==> src/rtl/incdec_operand_stage_if.sv <==
// incdec_operand_stage_if: operation request handshake plus IncDec operand/result bus.
// master: requester + IncDec side; slave: incdec_operand_stage.
interface incdec_operand_stage_if;
    logic        op_valid;
    logic        op_ready;
    logic [1:0]  op_src;
    logic [1:0]  op_dst;
    logic [1:0]  op_mode;
    logic [15:0] ext_addr;
    logic [7:0]  cbus;
    logic [7:0]  dbus;
    logic        ttb1;
    logic        ttb2;
    logic        ttb3;
    logic [7:0]  adl;
    logic [7:0]  adh;

    modport master (
        output op_valid, op_src, op_dst, op_mode, ext_addr,
        output adl, adh,
        input  op_ready, cbus, dbus, ttb1, ttb2, ttb3
    );

    modport slave (
        input  op_valid, op_src, op_dst, op_mode, ext_addr,
        input  adl, adh,
        output op_ready, cbus, dbus, ttb1, ttb2, ttb3
    );
endinterface

==> src/rtl/incdec_operand_stage.sv <==
// incdec_operand_stage: PC/SP/WZ holder feeding IncDec over cbus/dbus, three-phase sequencer.
// Ports: CLK, RESET (sync, active-high), bus (slave: op handshake, cbus/dbus/ttb, adl/adh),
//   ld_en/ld_sel/ld_data direct load, result, done, pc, sp, wz.
// Option INCDEC_BUSKEEP_EN: cbus/dbus keep the last operand while IDLE instead of 8'h00.
module incdec_operand_stage #(
    parameter logic [15:0] RESET_PC = 16'h0000,
    parameter logic [15:0] RESET_SP = 16'h0000
) (
    input  logic                        CLK,
    input  logic                        RESET,
    incdec_operand_stage_if.slave       bus,
    input  logic                        ld_en,
    input  logic [1:0]                  ld_sel,
    input  logic [15:0]                 ld_data,
    output logic [15:0]                 result,
    output logic                        done,
    output logic [15:0]                 pc,
    output logic [15:0]                 sp,
    output logic [15:0]                 wz
);

    typedef enum logic [1:0] {
        IDLE    = 2'd0,
        DRIVE   = 2'd1,
        CAPTURE = 2'd2
    } state_t;

    state_t      state;
    state_t      state_n;
    logic [15:0] opnd;
    logic [1:0]  dst_q;
    logic [1:0]  mode_q;
    logic [15:0] src_val;
    logic [15:0] cap_val;
    logic [15:0] pc_n;
    logic [15:0] sp_n;
    logic [15:0] wz_n;
    logic        accept;
    logic        cap;
    logic        drv_en;

    // IncDec returns its result inverted.
    assign cap_val = ~{bus.adh, bus.adl};
    assign accept  = bus.op_valid & bus.op_ready;
    assign cap     = (state == CAPTURE);

    always_comb begin
        state_n      = state;
        bus.op_ready = 1'b0;
        bus.ttb1     = 1'b0;
        bus.ttb2     = 1'b0;
        drv_en       = 1'b0;
        unique case (state)
            IDLE: begin
                bus.op_ready = 1'b1;
                if (bus.op_valid) state_n = DRIVE;
            end
            DRIVE, CAPTURE: begin
                drv_en   = 1'b1;
                bus.ttb2 = (mode_q == 2'd1);
                bus.ttb1 = (mode_q == 2'd2);
                state_n  = (state == DRIVE) ? CAPTURE : IDLE;
            end
            default: state_n = IDLE;
        endcase
    end

    assign bus.ttb3 = 1'b0;

`ifdef INCDEC_BUSKEEP_EN
    // opnd only changes on accept, so outside DRIVE/CAPTURE it is the last operand.
    assign bus.cbus = opnd[7:0];
    assign bus.dbus = opnd[15:8];
`else
    assign bus.cbus = drv_en ? opnd[7:0]  : 8'h00;
    assign bus.dbus = drv_en ? opnd[15:8] : 8'h00;
`endif

    always_comb begin
        src_val = pc;
        unique case (bus.op_src)
            2'd0: src_val = pc;
            2'd1: src_val = sp;
            2'd2: src_val = wz;
            2'd3: src_val = bus.ext_addr;
            default: src_val = pc;
        endcase
    end

    // Capture overrides a same-cycle direct load to the same pair.
    always_comb begin
        pc_n = pc;
        sp_n = sp;
        wz_n = wz;
        if (ld_en && ld_sel == 2'd0) pc_n = ld_data;
        if (ld_en && ld_sel == 2'd1) sp_n = ld_data;
        if (ld_en && ld_sel == 2'd2) wz_n = ld_data;
        if (cap && dst_q == 2'd0) pc_n = cap_val;
        if (cap && dst_q == 2'd1) sp_n = cap_val;
        if (cap && dst_q == 2'd2) wz_n = cap_val;
    end

    always_ff @(posedge CLK) begin
        if (RESET) begin
            state  <= IDLE;
            opnd   <= 16'h0000;
            dst_q  <= 2'd0;
            mode_q <= 2'd0;
            result <= 16'h0000;
            done   <= 1'b0;
            pc     <= RESET_PC;
            sp     <= RESET_SP;
            wz     <= 16'h0000;
        end else begin
            state <= state_n;
            done  <= cap;
            pc    <= pc_n;
            sp    <= sp_n;
            wz    <= wz_n;
            if (accept) begin
                opnd   <= src_val;
                dst_q  <= bus.op_dst;
                mode_q <= bus.op_mode;
            end
            if (cap) result <= cap_val;
        end
    end

endmodule

==> src/flat_wrapper.sv <==
// flat-port wrapper written by rule: the top's interface ports become plain ports
module incdec_operand_stage_flat 
#(
    parameter logic [15:0] RESET_PC = 16'h0000,
    parameter logic [15:0] RESET_SP = 16'h0000
)
  (CLK, RESET, ld_en, ld_sel, ld_data, result, done, pc, sp, wz, bus_op_valid, bus_op_src, bus_op_dst, bus_op_mode, bus_ext_addr, bus_adl, bus_adh, bus_op_ready, bus_cbus, bus_dbus, bus_ttb1, bus_ttb2, bus_ttb3);
  incdec_operand_stage_if bus_i ();
  input  logic CLK;
  input  logic RESET;
  input  logic ld_en;
  input  logic [1:0] ld_sel;
  input  logic [15:0] ld_data;
  output logic [15:0] result;
  output logic done;
  output logic [15:0] pc;
  output logic [15:0] sp;
  output logic [15:0] wz;
  input wire logic [$bits(bus_i.op_valid)-1:0] bus_op_valid;
  input wire logic [$bits(bus_i.op_src)-1:0] bus_op_src;
  input wire logic [$bits(bus_i.op_dst)-1:0] bus_op_dst;
  input wire logic [$bits(bus_i.op_mode)-1:0] bus_op_mode;
  input wire logic [$bits(bus_i.ext_addr)-1:0] bus_ext_addr;
  input wire logic [$bits(bus_i.adl)-1:0] bus_adl;
  input wire logic [$bits(bus_i.adh)-1:0] bus_adh;
  output wire logic [$bits(bus_i.op_ready)-1:0] bus_op_ready;
  output wire logic [$bits(bus_i.cbus)-1:0] bus_cbus;
  output wire logic [$bits(bus_i.dbus)-1:0] bus_dbus;
  output wire logic [$bits(bus_i.ttb1)-1:0] bus_ttb1;
  output wire logic [$bits(bus_i.ttb2)-1:0] bus_ttb2;
  output wire logic [$bits(bus_i.ttb3)-1:0] bus_ttb3;
  assign bus_i.op_valid = bus_op_valid;
  assign bus_i.op_src = bus_op_src;
  assign bus_i.op_dst = bus_op_dst;
  assign bus_i.op_mode = bus_op_mode;
  assign bus_i.ext_addr = bus_ext_addr;
  assign bus_i.adl = bus_adl;
  assign bus_i.adh = bus_adh;
  assign bus_op_ready = bus_i.op_ready;
  assign bus_cbus = bus_i.cbus;
  assign bus_dbus = bus_i.dbus;
  assign bus_ttb1 = bus_i.ttb1;
  assign bus_ttb2 = bus_i.ttb2;
  assign bus_ttb3 = bus_i.ttb3;
  incdec_operand_stage #(.RESET_PC(RESET_PC), .RESET_SP(RESET_SP)) u_core (.CLK(CLK), .RESET(RESET), .bus(bus_i), .ld_en(ld_en), .ld_sel(ld_sel), .ld_data(ld_data), .result(result), .done(done), .pc(pc), .sp(sp), .wz(wz));
endmodule
==> config.mk <==
export PLATFORM = asap7
export DESIGN_NAME = incdec_operand_stage_flat
export DESIGN_NICKNAME = d
export VERILOG_FILES = /design/src/rtl/incdec_operand_stage_if.sv /design/src/rtl/incdec_operand_stage.sv /design/src/flat_wrapper.sv
export SDC_FILE = /design/constraint.sdc
export NUM_CORES = 1
export LEC_CHECK = 0
export ABC_CLOCK_PERIOD_IN_PS = 760
export BUFFER_PORTS_ARGS = -buffer_cell BUFx2_ASAP7_75t_R
export CORE_MARGIN = 2
export CORE_UTILIZATION = 55
export CORNER = WC
export CTS_BUF_LIST = BUFx2_ASAP7_75t_R
export DETAILED_ROUTE_END_ITERATION = 10
export PLACE_DENSITY = 0.85
export SYNTH_ARGS = -nofsm -noshare
export SYNTH_HDL_FRONTEND = slang
export SYNTH_SLANG_ARGS = --single-unit
==> constraint.sdc <==
# times in ps, capacitances in fF
create_clock -name CLK -period 760 [get_ports CLK]
set_clock_uncertainty 15 [all_clocks]
set_input_delay 76 -clock CLK [delete_from_list [all_inputs] [get_ports CLK]]
set_output_delay 76 -clock CLK [all_outputs]
set_load 0.5 [all_outputs]
==> results of run 1 <==
[registers in the layout (all words and copies together) (netlist names)]
signal         count
u_core.pc         16
u_core.state       2
u_core.wz         16
u_core.sp         16
u_core.done        1
u_core.result     16
u_core.dst_q       2
u_core.mode_q      2
u_core.opnd       16
[layout by cell type, fill, tap and decap left out, drive strengths merged]
master / instances
OR3: 2
OR4: 64
AO221: 1
AND2: 21
NOR2: 2
INV: 111
AOI211: 48
DFFHQN: 87
BUF: 187
AND3: 42
NAND2: 22
AO22: 15
OR2: 4
TIELO: 1
AO21: 1
OA211: 84
[worst max-delay path: stages (launching register included)]
cell and delay (ps):
DFFHQNx1_ASAP7_75t_R 128, INVx2_ASAP7_75t_R 34, NAND2x1_ASAP7_75t_R 23, NAND2x1_ASAP7_75t_R 90, AND2x2_ASAP7_75t_R 59, BUFx2_ASAP7_75t_R 27
[worst max-delay path by stage]
stage,start,to,slack (ps),cells after the start
floorplan,u_core.state[1]$_SDFFE_PP0P_,bus_cbus[0],389,6
global placement,ld_sel[1],u_core.sp[9]$_SDFFE_PP0P_,271,5
detailed placement,ld_sel[1],u_core.sp[12]$_SDFFE_PP0P_,258,5
CTS,u_core.state[1]$_SDFFE_PP0P_,bus_dbus[7],195,5
global route,u_core.state[1]$_SDFFE_PP0P_,bus_cbus[3],171,5
finish,u_core.state[1]$_SDFFE_PP0P_,bus_dbus[7],206,5
[per-stage QoR]
step | hold WS, ps | instance area [µm²] | setup WS, ps
finish | 10.1 | 81.8 | 206
global route | 0.0482 | 81.8 | 171
CTS | 0.551 | 81.0 | 195
detailed placement | 96.7 | 78.5 | 258
global placement | 95.8 | 78.5 | 271
floorplan | 63.8 | 73.4 | 389
[power breakdown]
group          total (mW)  internal, mW  switching (mW)
combinational      0.0493        0.0241          0.0245
sequential          0.118         0.115         0.00322
clock              0.0442        0.0112          0.0330
total               0.212         0.150          0.0607
[layout make-up]
| class | count | area (µm²) | area share (%) |
|---|---|---|---|
| Multi-Input combinational cell | 306 | 35.3 | 43.1 |
| Sequential cell | 87 | 25.4 | 31.0 |
| Timing Repair Buffer | 177 | 12.9 | 15.8 |
| Inverter | 108 | 4.86 | 5.93 |
| Tap cell | 84 | 2.45 | 2.99 |
| Clock buffer | 10 | 0.729 | 0.891 |
| Clock inverter | 3 | 0.175 | 0.214 |
| Tie cell | 1 | 0.0437 | 0.0534 |
[kinds of logic (layout without fill, tap and decap cells)]
family | count (synthesis) | count (layout) | synth area share, %
buffers and inverters | 197 | 298 | 17.3
and+or+nand+nor | 157 | 157 | 20.3
DFF | 87 | 87 | 34.6
AOI/OAI and AO/OA | 149 | 149 | 27.8
other | 1 | 1 | 0.0596
[synthesized netlist by cell type]
master	n
INVx1_ASAP7_75t_R	102
DFFHQNx1_ASAP7_75t_R	87
OA211x2_ASAP7_75t_R	84
OR4x1_ASAP7_75t_R	64
BUFx2_ASAP7_75t_R	62
AOI211x1_ASAP7_75t_R	48
AND3x1_ASAP7_75t_R	42
NAND2x1_ASAP7_75t_R	22
AND2x2_ASAP7_75t_R	18
AO22x1_ASAP7_75t_R	15
BUFx6f_ASAP7_75t_R	13
BUFx3_ASAP7_75t_R	11
INVx2_ASAP7_75t_R	5
OR2x2_ASAP7_75t_R	4
AND2x4_ASAP7_75t_R	3
BUFx4f_ASAP7_75t_R	2
OR3x1_ASAP7_75t_R	2
AO21x1_ASAP7_75t_R	1
AO221x1_ASAP7_75t_R	1
BUFx12f_ASAP7_75t_R	1
INVx3_ASAP7_75t_R	1
NOR2x1_ASAP7_75t_R	1
NOR2x2_ASAP7_75t_R	1
TIELOx1_ASAP7_75t_R	1
[metal layers]
layer  wire [µm]  vias up  GRT usage, %  share of wire (%)
M1             -     2242             -                  -
M2           679     3096          20.3                 36
M3           888      522          17.7                 47
M4           232      119          2.76                 12
M5           108        0          4.00                5.7
M6             0        0             0                  0
M7             0        -        0.0469                  0
[timing repair]
action                     in CTS  in global routing
hold buffers                   22                 11
setup buffers                   0                  0
setup endpoints to repair       0                  0
hold endpoints to repair       52                 22
==> results.py, run 1 <==
metrics = {
    "routing": {
        "antenna_violating_nets_left": 0,
        "wl_per_cell_um": 2.46,
        "firstDrtPassIters": 4,
        "first_iter_violations": 159,
        "drt-vias-per-instance": 7.70,
        "detail_route.drc_violations": 0,
        "vias": 5979,
        "route.final.wire_length_um": 1910,
    },
    "finish": {
        "final_cell_count_no_fill": 776,
        "drive_above_1_share_pct": 44.5,
        "layout-area-overhead-vs-synth_pct": 11.5,
        "layout.core_utilization_pct": 63.0,
        "fillerInstances": 668,
        "antenna-diode-count": 0,
        "fin_nets": 750,
    },
    "hold_path": {
        "timing.hold.worst_endpoint": "u_core.pc[15]$_SDFFE_PP0P_",
        "hold_class": "input pin to register",
        "worst_hold_startpoint": "bus_adh[7]",
        "holdPathStages": 3,
    },
    "floorplanning": {
        "num_io_pins": 145,
        "floorplan_row_count": 42,
        "floorplan.die_area_um2": 242,
        "die_height_um": 15.6,
        "coreArea_um2": 130,
        "start_util_pct": 56.5,
        "die_x_um": 15.6,
    },
    "setup_path": {
        "crit_path_launch_type": "register",
        "regToRegStartpoint": "u_core.state[1]$_SDFFE_PP0P_",
        "critical_path_arrival_ps": 463,
        "critPathRequiredTime_ps": 669,
        "critical_path_class": "register to output port",
        "regToRegEndpoint": "u_core.pc[7]$_SDFFE_PP0P_",
        "critical_path.max_fanout": 17,
        "setup.reg_to_reg.worst_slack_ps": 252,
        "r2r_cells": 4,
        "type_of_element_capturing_the_critical_path": "output port",
    },
    "timing": {
        "report.final.setup_viol": 0,
        "timing_worst_slew_pin_value_ps": 270,
        "minimum_period_implied_by_the_final_worst_setup_slack_ps": 554,
        "fin_crit_share_pct": 72.9,
        "finalHoldViolations": 0,
        "setup_total_negative_slack_ps": 0,
        "max_slew_violation_count": 0,
        "grt_setup_unrepaired": "no",
        "fmaxAchievable_mhz": 1800,
        "relSlewSlack_pct": 15.5,
    },
    "cts": {
        "tritoncts.num_buffers": 9,
        "clock_sink_count": 87,
        "worst_setup_hold_path_clk_slew_ps": 61,
        "clk_latency_ps": 103,
        "htree_levels": 3,
        "cts_repair_resize_count": 0,
        "buffer_levels_on_the_longest_clock_path": 2,
        "tritoncts": "built",
        "clk_root_buffer_cell": "BUFx2_ASAP7_75t_R",
    },
    "job": {
        "maxCapViolations": 0,
    },
    "placement": {
        "dp_hpwl_um": 1430,
        "dpl.cell_count": 730,
        "finalWeightedCongestion": 0.632,
        "port_buffer_count": 143,
    },
    "pwr": {
        "worst_ir_drop_vdd_mv": 1.05,
        "power_uw": 212,
        "leakage_nw": 964,
        "power.density_nw_per_um2": 2590,
    },
    "synthesis": {
        "synth_area_per_cell_um2": 0.124,
        "netlist_area_um2": 73.4,
        "synth_top_area_share_pct": 34.6,
        "syn-num-nets": 651,
        "yosys_register_bits": 87,
        "synth_top_area_cell": "DFFHQNx1_ASAP7_75t_R",
        "synth_cells": 591,
        "synth_area_leaders": "DFFHQNx1_ASAP7_75t_R, OA211x2_ASAP7_75t_R, AOI211x1_ASAP7_75t_R",
        "synth_sequential_area_ratio_pct": 34.6,
        "yosys_warnings": 1,
        "synthDistinctLibCells": 24,
    },
    "global_route": {
        "grt_max_degree": 49,
        "global_route_wire_length_before_repair_um": 2870,
        "number_of_global_route_vias_before_repair": 5405,
        "grt_usage_pct": 9.18,
        "gr-total-overflow": 0,
    },
    "status": {
        "run_status": "finished, final reports clean",
    },
}
Power figures use the tool's default switching activity.
==> run 2: changes to the inputs <==
- ABC_CLOCK_PERIOD_IN_PS: 760 -> 526
- clock period: 760 -> 526 ps (I/O delays scaled with it)
==> run 2 against run 1 <==
Against the previous run:
- via count increased by 3.9%
- sequential power is 44% higher
- sequential share of layout area is 0.68 points lower
- final cell count increased by 3.1%
- design area is 2.2% higher
- critical path type unchanged
- flip-flop and latch count unchanged
- largest power group unchanged
- die area is the same
- clock-buffer cell count unchanged
- global-route usage is 0.24 points higher
- clock power up 57%
==> results.py, run 2 (same netlist as run 1, synthesis figures left out) <==
metrics = {
    "routing": {
        "first_iter_violations": 198,
        "vias": 6212,
        "wl_per_cell_um": 2.46,
        "firstDrtPassIters": 5,
        "antenna_violating_nets_left": 0,
        "detail_route.drc_violations": 0,
        "drt-vias-per-instance": 7.77,
        "route.final.wire_length_um": 1970,
    },
    "floorplanning": {
        "die_x_um": 15.6,
        "num_io_pins": 145,
        "floorplan_row_count": 42,
        "floorplan.die_area_um2": 242,
        "coreArea_um2": 130,
        "start_util_pct": 56.5,
        "die_height_um": 15.6,
    },
    "timing": {
        "max_slew_violation_count": 0,
        "fin_crit_share_pct": 94.0,
        "grt_setup_unrepaired": "no",
        "fmaxAchievable_mhz": 2020,
        "minimum_period_implied_by_the_final_worst_setup_slack_ps": 494,
        "hold_slack_ps": 7.08,
        "setup_total_negative_slack_ps": 0,
        "finalHoldViolations": 0,
        "timing_worst_slew_pin_value_ps": 248,
        "relSlewSlack_pct": 22.5,
        "report.final.setup_viol": 0,
    },
    "setup_path": {
        "path_delay_family": "simple AND/OR/NAND/NOR gates",
        "setup.reg_to_reg.worst_slack_ps": 89,
        "critical_path_class": "register to output port",
        "regToRegEndpoint": "u_core.sp[7]$_SDFFE_PP0P_",
        "slowest_delay_ps": 130,
        "regToRegStartpoint": "u_core.state[0]$_SDFFE_PP0P_",
        "cp_num_buf_inv": 2,
        "crit_path_launch_type": "register",
        "r2r_cells": 4,
        "crit_path_cell_trace": "INVx2 -> NAND2x1 -> NAND2x2 -> AND3x1 -> BUFx2",
        "crit_path_top_delay_cell": "DFFHQNx1_ASAP7_75t_R",
        "critical_path_arrival_ps": 427,
        "critical_path.max_fanout": 17,
        "type_of_element_capturing_the_critical_path": "output port",
        "critPathRequiredTime_ps": 458,
    },
    "pwr": {
        "power.share.switching_pct": 29.5,
        "power_frac_comb_pct": 23.4,
        "leakage_nw": 994,
        "power_switching_uw": 92.3,
        "worst_ir_drop_vdd_mv": 1.50,
        "share_seq_of_total_power_pct": 54.5,
        "internal-power_uw": 220,
        "p_clk_share_pct": 22.1,
        "power.density_nw_per_um2": 3740,
    },
    "cts": {
        "htree_levels": 3,
        "buffer_levels_on_the_longest_clock_path": 2,
        "worst_setup_hold_path_clk_slew_ps": 64,
        "clk_latency_ps": 102,
        "tritoncts": "built",
        "clock_sink_count": 87,
        "tritoncts.num_buffers": 9,
        "cts_setup_buffers": 0,
        "clk_root_buffer_cell": "BUFx2_ASAP7_75t_R",
    },
    "finish": {
        "finish.instance_area_um2": 83.7,
        "drive_above_1_share_pct": 46.5,
        "final_cell_mix": "BUFx2_ASAP7_75t_R, INVx1_ASAP7_75t_R, DFFHQNx1_ASAP7_75t_R",
        "antenna-diode-count": 0,
        "fillerInstances": 677,
        "layout-area-overhead-vs-synth_pct": 14.0,
        "fin_nets": 771,
        "layout_commonest_cell": "BUFx2_ASAP7_75t_R",
    },
    "hold_path": {
        "holdPathStages": 4,
        "worst_hold_startpoint": "bus_adh[1]",
        "hold_class": "input pin to register",
        "timing.hold.worst_endpoint": "u_core.sp[9]$_SDFFE_PP0P_",
    },
    "global_route": {
        "number_of_global_route_vias_before_repair": 5416,
        "grt_usage_pct": 9.42,
        "gr-total-overflow": 0,
        "global_route_wire_length_before_repair_um": 2980,
        "grt_max_degree": 49,
    },
    "status": {
        "run_status": "finished, final reports clean",
    },
    "placement": {
        "finalWeightedCongestion": 0.602,
        "port_buffer_count": 143,
        "dp_hpwl_um": 1450,
        "placed_cell_area_um2": 79.0,
    },
    "job": {
        "maxCapViolations": 0,
    },
}
==> run 2: layout make-up <==
cell class / count / area, µm² / area share, %
timing repair buffer: 198 / 14.5 / 17.3
tap: 84 / 2.45 / 2.93
inverter: 108 / 4.86 / 5.80
clock buffer: 10 / 0.729 / 0.871
multi-input combinational: 306 / 35.4 / 42.3
tie: 1 / 0.0437 / 0.0523
sequential: 87 / 25.4 / 30.3
clock inverter: 6 / 0.365 / 0.436
==> run 2: layer usage <==
layer	GRT usage [%]	vias up	wire, µm
M3	18.3	613	914
M6	0	0	0
M5	3.71	0	114
M2	21.1	3189	673
M1	-	2287	-
M4	2.81	123	266
M7	0	-	0
==> run 2: power groups by stage <==
stage | clock, mW | combinational, mW | sequential [mW]
after floorplan | 0 | 0.0564 | 0.176
after global placement | 0 | 0.0670 | 0.177
after detailed placement | 0 | 0.0681 | 0.177
after CTS | 0.0692 | 0.0724 | 0.170
after global routing | 0.0741 | 0.0770 | 0.171
final | 0.0693 | 0.0732 | 0.170
==> run 2: timing repair <==
action	in CTS	in global routing
hold endpoints to repair	62	12
hold buffers	40	8
gates resized for setup	1	0
setup endpoints to repair	17	0
==> run 2: metrics by stage <==
step / utilization (%) / std cells / setup slack, ps / power, mW
2_1_floorplan: - / 591 / 165 / 0.232
3_3_place_gp: 60.9 / 736 / 112 / 0.244
3_5_place_dp: 60.9 / 736 / 103 / 0.245
4_1_cts: 64.0 / 792 / 27.2 / 0.312
5_1_grt: 64.5 / 800 / 3.06 / 0.322
6_report: 64.5 / 800 / 31.7 / 0.313
==> run 2: worst register-to-register path: cells and delay by family, from the launching register on <==
kind,cells,stage delay [ps]
buffers and inverters,1,32
and+or+nand+nor,1,114
DFF,1,132
AOI/OAI and AO/OA,2,119
==> run 2: worst max path at each step <==
| stage | to | depth (start not counted) | startpoint | slack (ps) |
|---|---|---|---|---|
| 2_1_floorplan | u_core.sp[10]$_SDFFE_PP0P_ | 6 | u_core.state[0]$_SDFFE_PP0P_ | 165 |
| 3_3_place_gp | u_core.sp[10]$_SDFFE_PP0P_ | 4 | u_core.state[0]$_SDFFE_PP0P_ | 112 |
| 3_5_place_dp | u_core.sp[7]$_SDFFE_PP0P_ | 4 | u_core.state[0]$_SDFFE_PP0P_ | 103 |
| 4_1_cts | bus_ttb2 | 5 | u_core.state[1]$_SDFFE_PP0P_ | 27 |
| 5_1_grt | bus_ttb2 | 5 | u_core.state[1]$_SDFFE_PP0P_ | 3 |
| 6_report | bus_ttb1 | 5 | u_core.state[1]$_SDFFE_PP0P_ | 32 |
==> run 3: changes to the inputs <==
- BUFFER_PORTS_ARGS: -buffer_cell BUFx2_ASAP7_75t_R -> not set
- CORE_UTILIZATION: 55 -> 65
- DONT_BUFFER_PORTS: not set -> 1
- PLACE_DENSITY: 0.85 -> 0.86
==> run 3 against run 2 <==
Against the previous run:
- sequential share of layout area up 1.8 points
- wire length increased by 2.2%
- combinational power shrank 7.8%
- design area fell by 5.6%
- critical path type unchanged
- largest power group unchanged
- highest routed layer is now M6
==> results.py, run 3 (same netlist as run 1, synthesis figures left out) <==
metrics = {
    "pwr": {
        "worst_ir_drop_vdd_mv": 1.88,
        "leakage_nw": 889,
        "power_uw": 309,
        "power.density_nw_per_um2": 3920,
    },
    "setup_path": {
        "critical_path_class": "register to output port",
        "critPathRequiredTime_ps": 458,
        "crit_path_launch_type": "register",
        "critical_path.max_fanout": 17,
        "crit_path_cell_trace": "INVx2 -> NAND2x1 -> NAND2x2 -> AND3x1",
        "cp_num_buf_inv": 1,
        "slowest_delay_ps": 130,
        "critical_path_arrival_ps": 406,
        "path_delay_family": "simple AND/OR/NAND/NOR gates",
        "crit_path_top_delay_cell": "DFFHQNx1_ASAP7_75t_R",
        "type_of_element_capturing_the_critical_path": "output port",
    },
    "timing": {
        "minimum_period_implied_by_the_final_worst_setup_slack_ps": 474,
        "timing_worst_slew_pin_value_ps": 247,
        "grt_setup_unrepaired": "no",
        "setup_slack_ps": 52.2,
        "setup_total_negative_slack_ps": 0,
        "fin_crit_share_pct": 90.1,
        "relSlewSlack_pct": 22.8,
        "hold_slack_ps": 3.42,
        "finalHoldViolations": 0,
        "fmaxAchievable_mhz": 2110,
        "report.final.setup_viol": 0,
        "max_slew_violation_count": 0,
    },
    "floorplanning": {
        "die_x_um": 14.6,
        "die_height_um": 14.6,
        "num_io_pins": 145,
        "start_util_pct": 67.9,
        "coreArea_um2": 108,
        "floorplan_row_count": 38,
        "floorplan.die_area_um2": 214,
    },
    "routing": {
        "antenna_violating_nets_left": 0,
        "detail_route.drc_violations": 0,
        "detailroute.wirelength.m3_um": 875,
        "drt-vias-per-instance": 8.43,
        "route.layer.m2.wl_um": 599,
        "vias": 6157,
        "wl_m4_um": 378,
        "route.final.wire_length_um": 2010,
        "wl_per_cell_um": 2.75,
        "first_iter_violations": 130,
        "firstDrtPassIters": 4,
    },
    "finish": {
        "layout.core_utilization_pct": 73.1,
        "fin_nets": 709,
        "antenna-diode-count": 0,
        "drive_above_1_share_pct": 41.3,
        "layout-area-overhead-vs-synth_pct": 7.59,
        "layout_commonest_cell": "BUFx2_ASAP7_75t_R",
        "final_cell_mix": "BUFx2_ASAP7_75t_R, INVx1_ASAP7_75t_R, DFFHQNx1_ASAP7_75t_R",
    },
    "cts": {
        "htree_levels": 3,
        "clk_latency_ps": 106,
        "worst_setup_hold_path_clk_slew_ps": 63,
        "tritoncts.num_buffers": 9,
        "tritoncts": "built",
        "clock_sink_count": 87,
        "buffer_levels_on_the_longest_clock_path": 2,
        "cts_setup_buffers": 0,
        "clk_root_buffer_cell": "BUFx2_ASAP7_75t_R",
    },
    "placement": {
        "detailedPlace.worstSlack_ps": 109,
        "dp_hpwl_um": 1380,
        "finalWeightedCongestion": 0.566,
        "port_buffer_count": 0,
    },
    "global_route": {
        "number_of_global_route_vias_before_repair": 5154,
        "grt_max_degree": 49,
        "grt_usage_pct": 10.7,
        "gr-total-overflow": 0,
        "global_route_wire_length_before_repair_um": 2920,
    },
    "job": {
        "maxCapViolations": 0,
    },
    "status": {
        "run_status": "finished, final reports clean",
    },
    "hold_path": {
        "hold_class": "input pin to register",
    },
}
-- run 3: layer usage --
metal	global-route usage (%)	up-vias	share of wire [%]
M4	5.18	132	19
M1	-	2163	-
M3	19.8	778	44
M5	5.09	3	7.6
M7	0	-	0
M2	22.8	3081	30
M6	0	0	0.15
-- run 3: metrics by stage --
step           instance area [µm²]  cells
3_5_place_dp                  68.2    584
3_3_place_gp                  68.2    584
2_1_floorplan                 73.4    591
6_report                      79.0    730
4_1_cts                       77.8    714
5_1_grt                       79.0    730
-- run 3: timing repair --
action / 4_1_cts / 5_1_grt
hold endpoints to repair: 69 / 16
hold buffers: 114 / 16
endpoints found under the setup margin: 0 / 17
-- run 3: layout make-up --
| class | count | area, µm² |
|---|---|---|
| Multi-Input combinational cell | 306 | 35.4 |
| Fill cell | 478 | 29.1 |
| Sequential cell | 87 | 25.4 |
| Timing Repair Buffer | 136 | 10.0 |
| Inverter | 108 | 4.84 |
| Tap cell | 76 | 2.22 |
| Clock buffer | 12 | 0.875 |
| Clock inverter | 4 | 0.262 |
| Tie cell | 1 | 0.0437 |
-- run 3: where the power goes --
part	switching, mW	internal [mW]	total (mW)
combinational	0.0343	0.0326	0.0675
clock	0.0515	0.0198	0.0713
sequential	0.00456	0.166	0.170
total	0.0903	0.218	0.309
-- run 3: final timing paths --
check | from | to | slack, ps | cells past startpoint
max | u_core.state[1]$_SDFFE_PP0P_ | bus_ttb1 | 52 | 4
min | bus_adh[7] | u_core.wz[15]$_SDFFE_PP0P_ | 3 | 4
max reg2reg | u_core.state[0]$_SDFFE_PP0P_ | u_core.sp[7]$_SDFFE_PP0P_ | 57 | 5
min reg2reg | u_core.sp[5]$_SDFFE_PP0P_ | u_core.sp[5]$_SDFFE_PP0P_ | 96 | 2
-- run 3: worst register-to-register path, stage delays in order, from the launching register on --
cell and delay [ps]:
DFFHQNx1_ASAP7_75t_R 132, INVx2_ASAP7_75t_R 33, OR4x1_ASAP7_75t_R 113, OA211x2_ASAP7_75t_R 95, AOI211x1_ASAP7_75t_R 23, BUFx2_ASAP7_75t_R 37
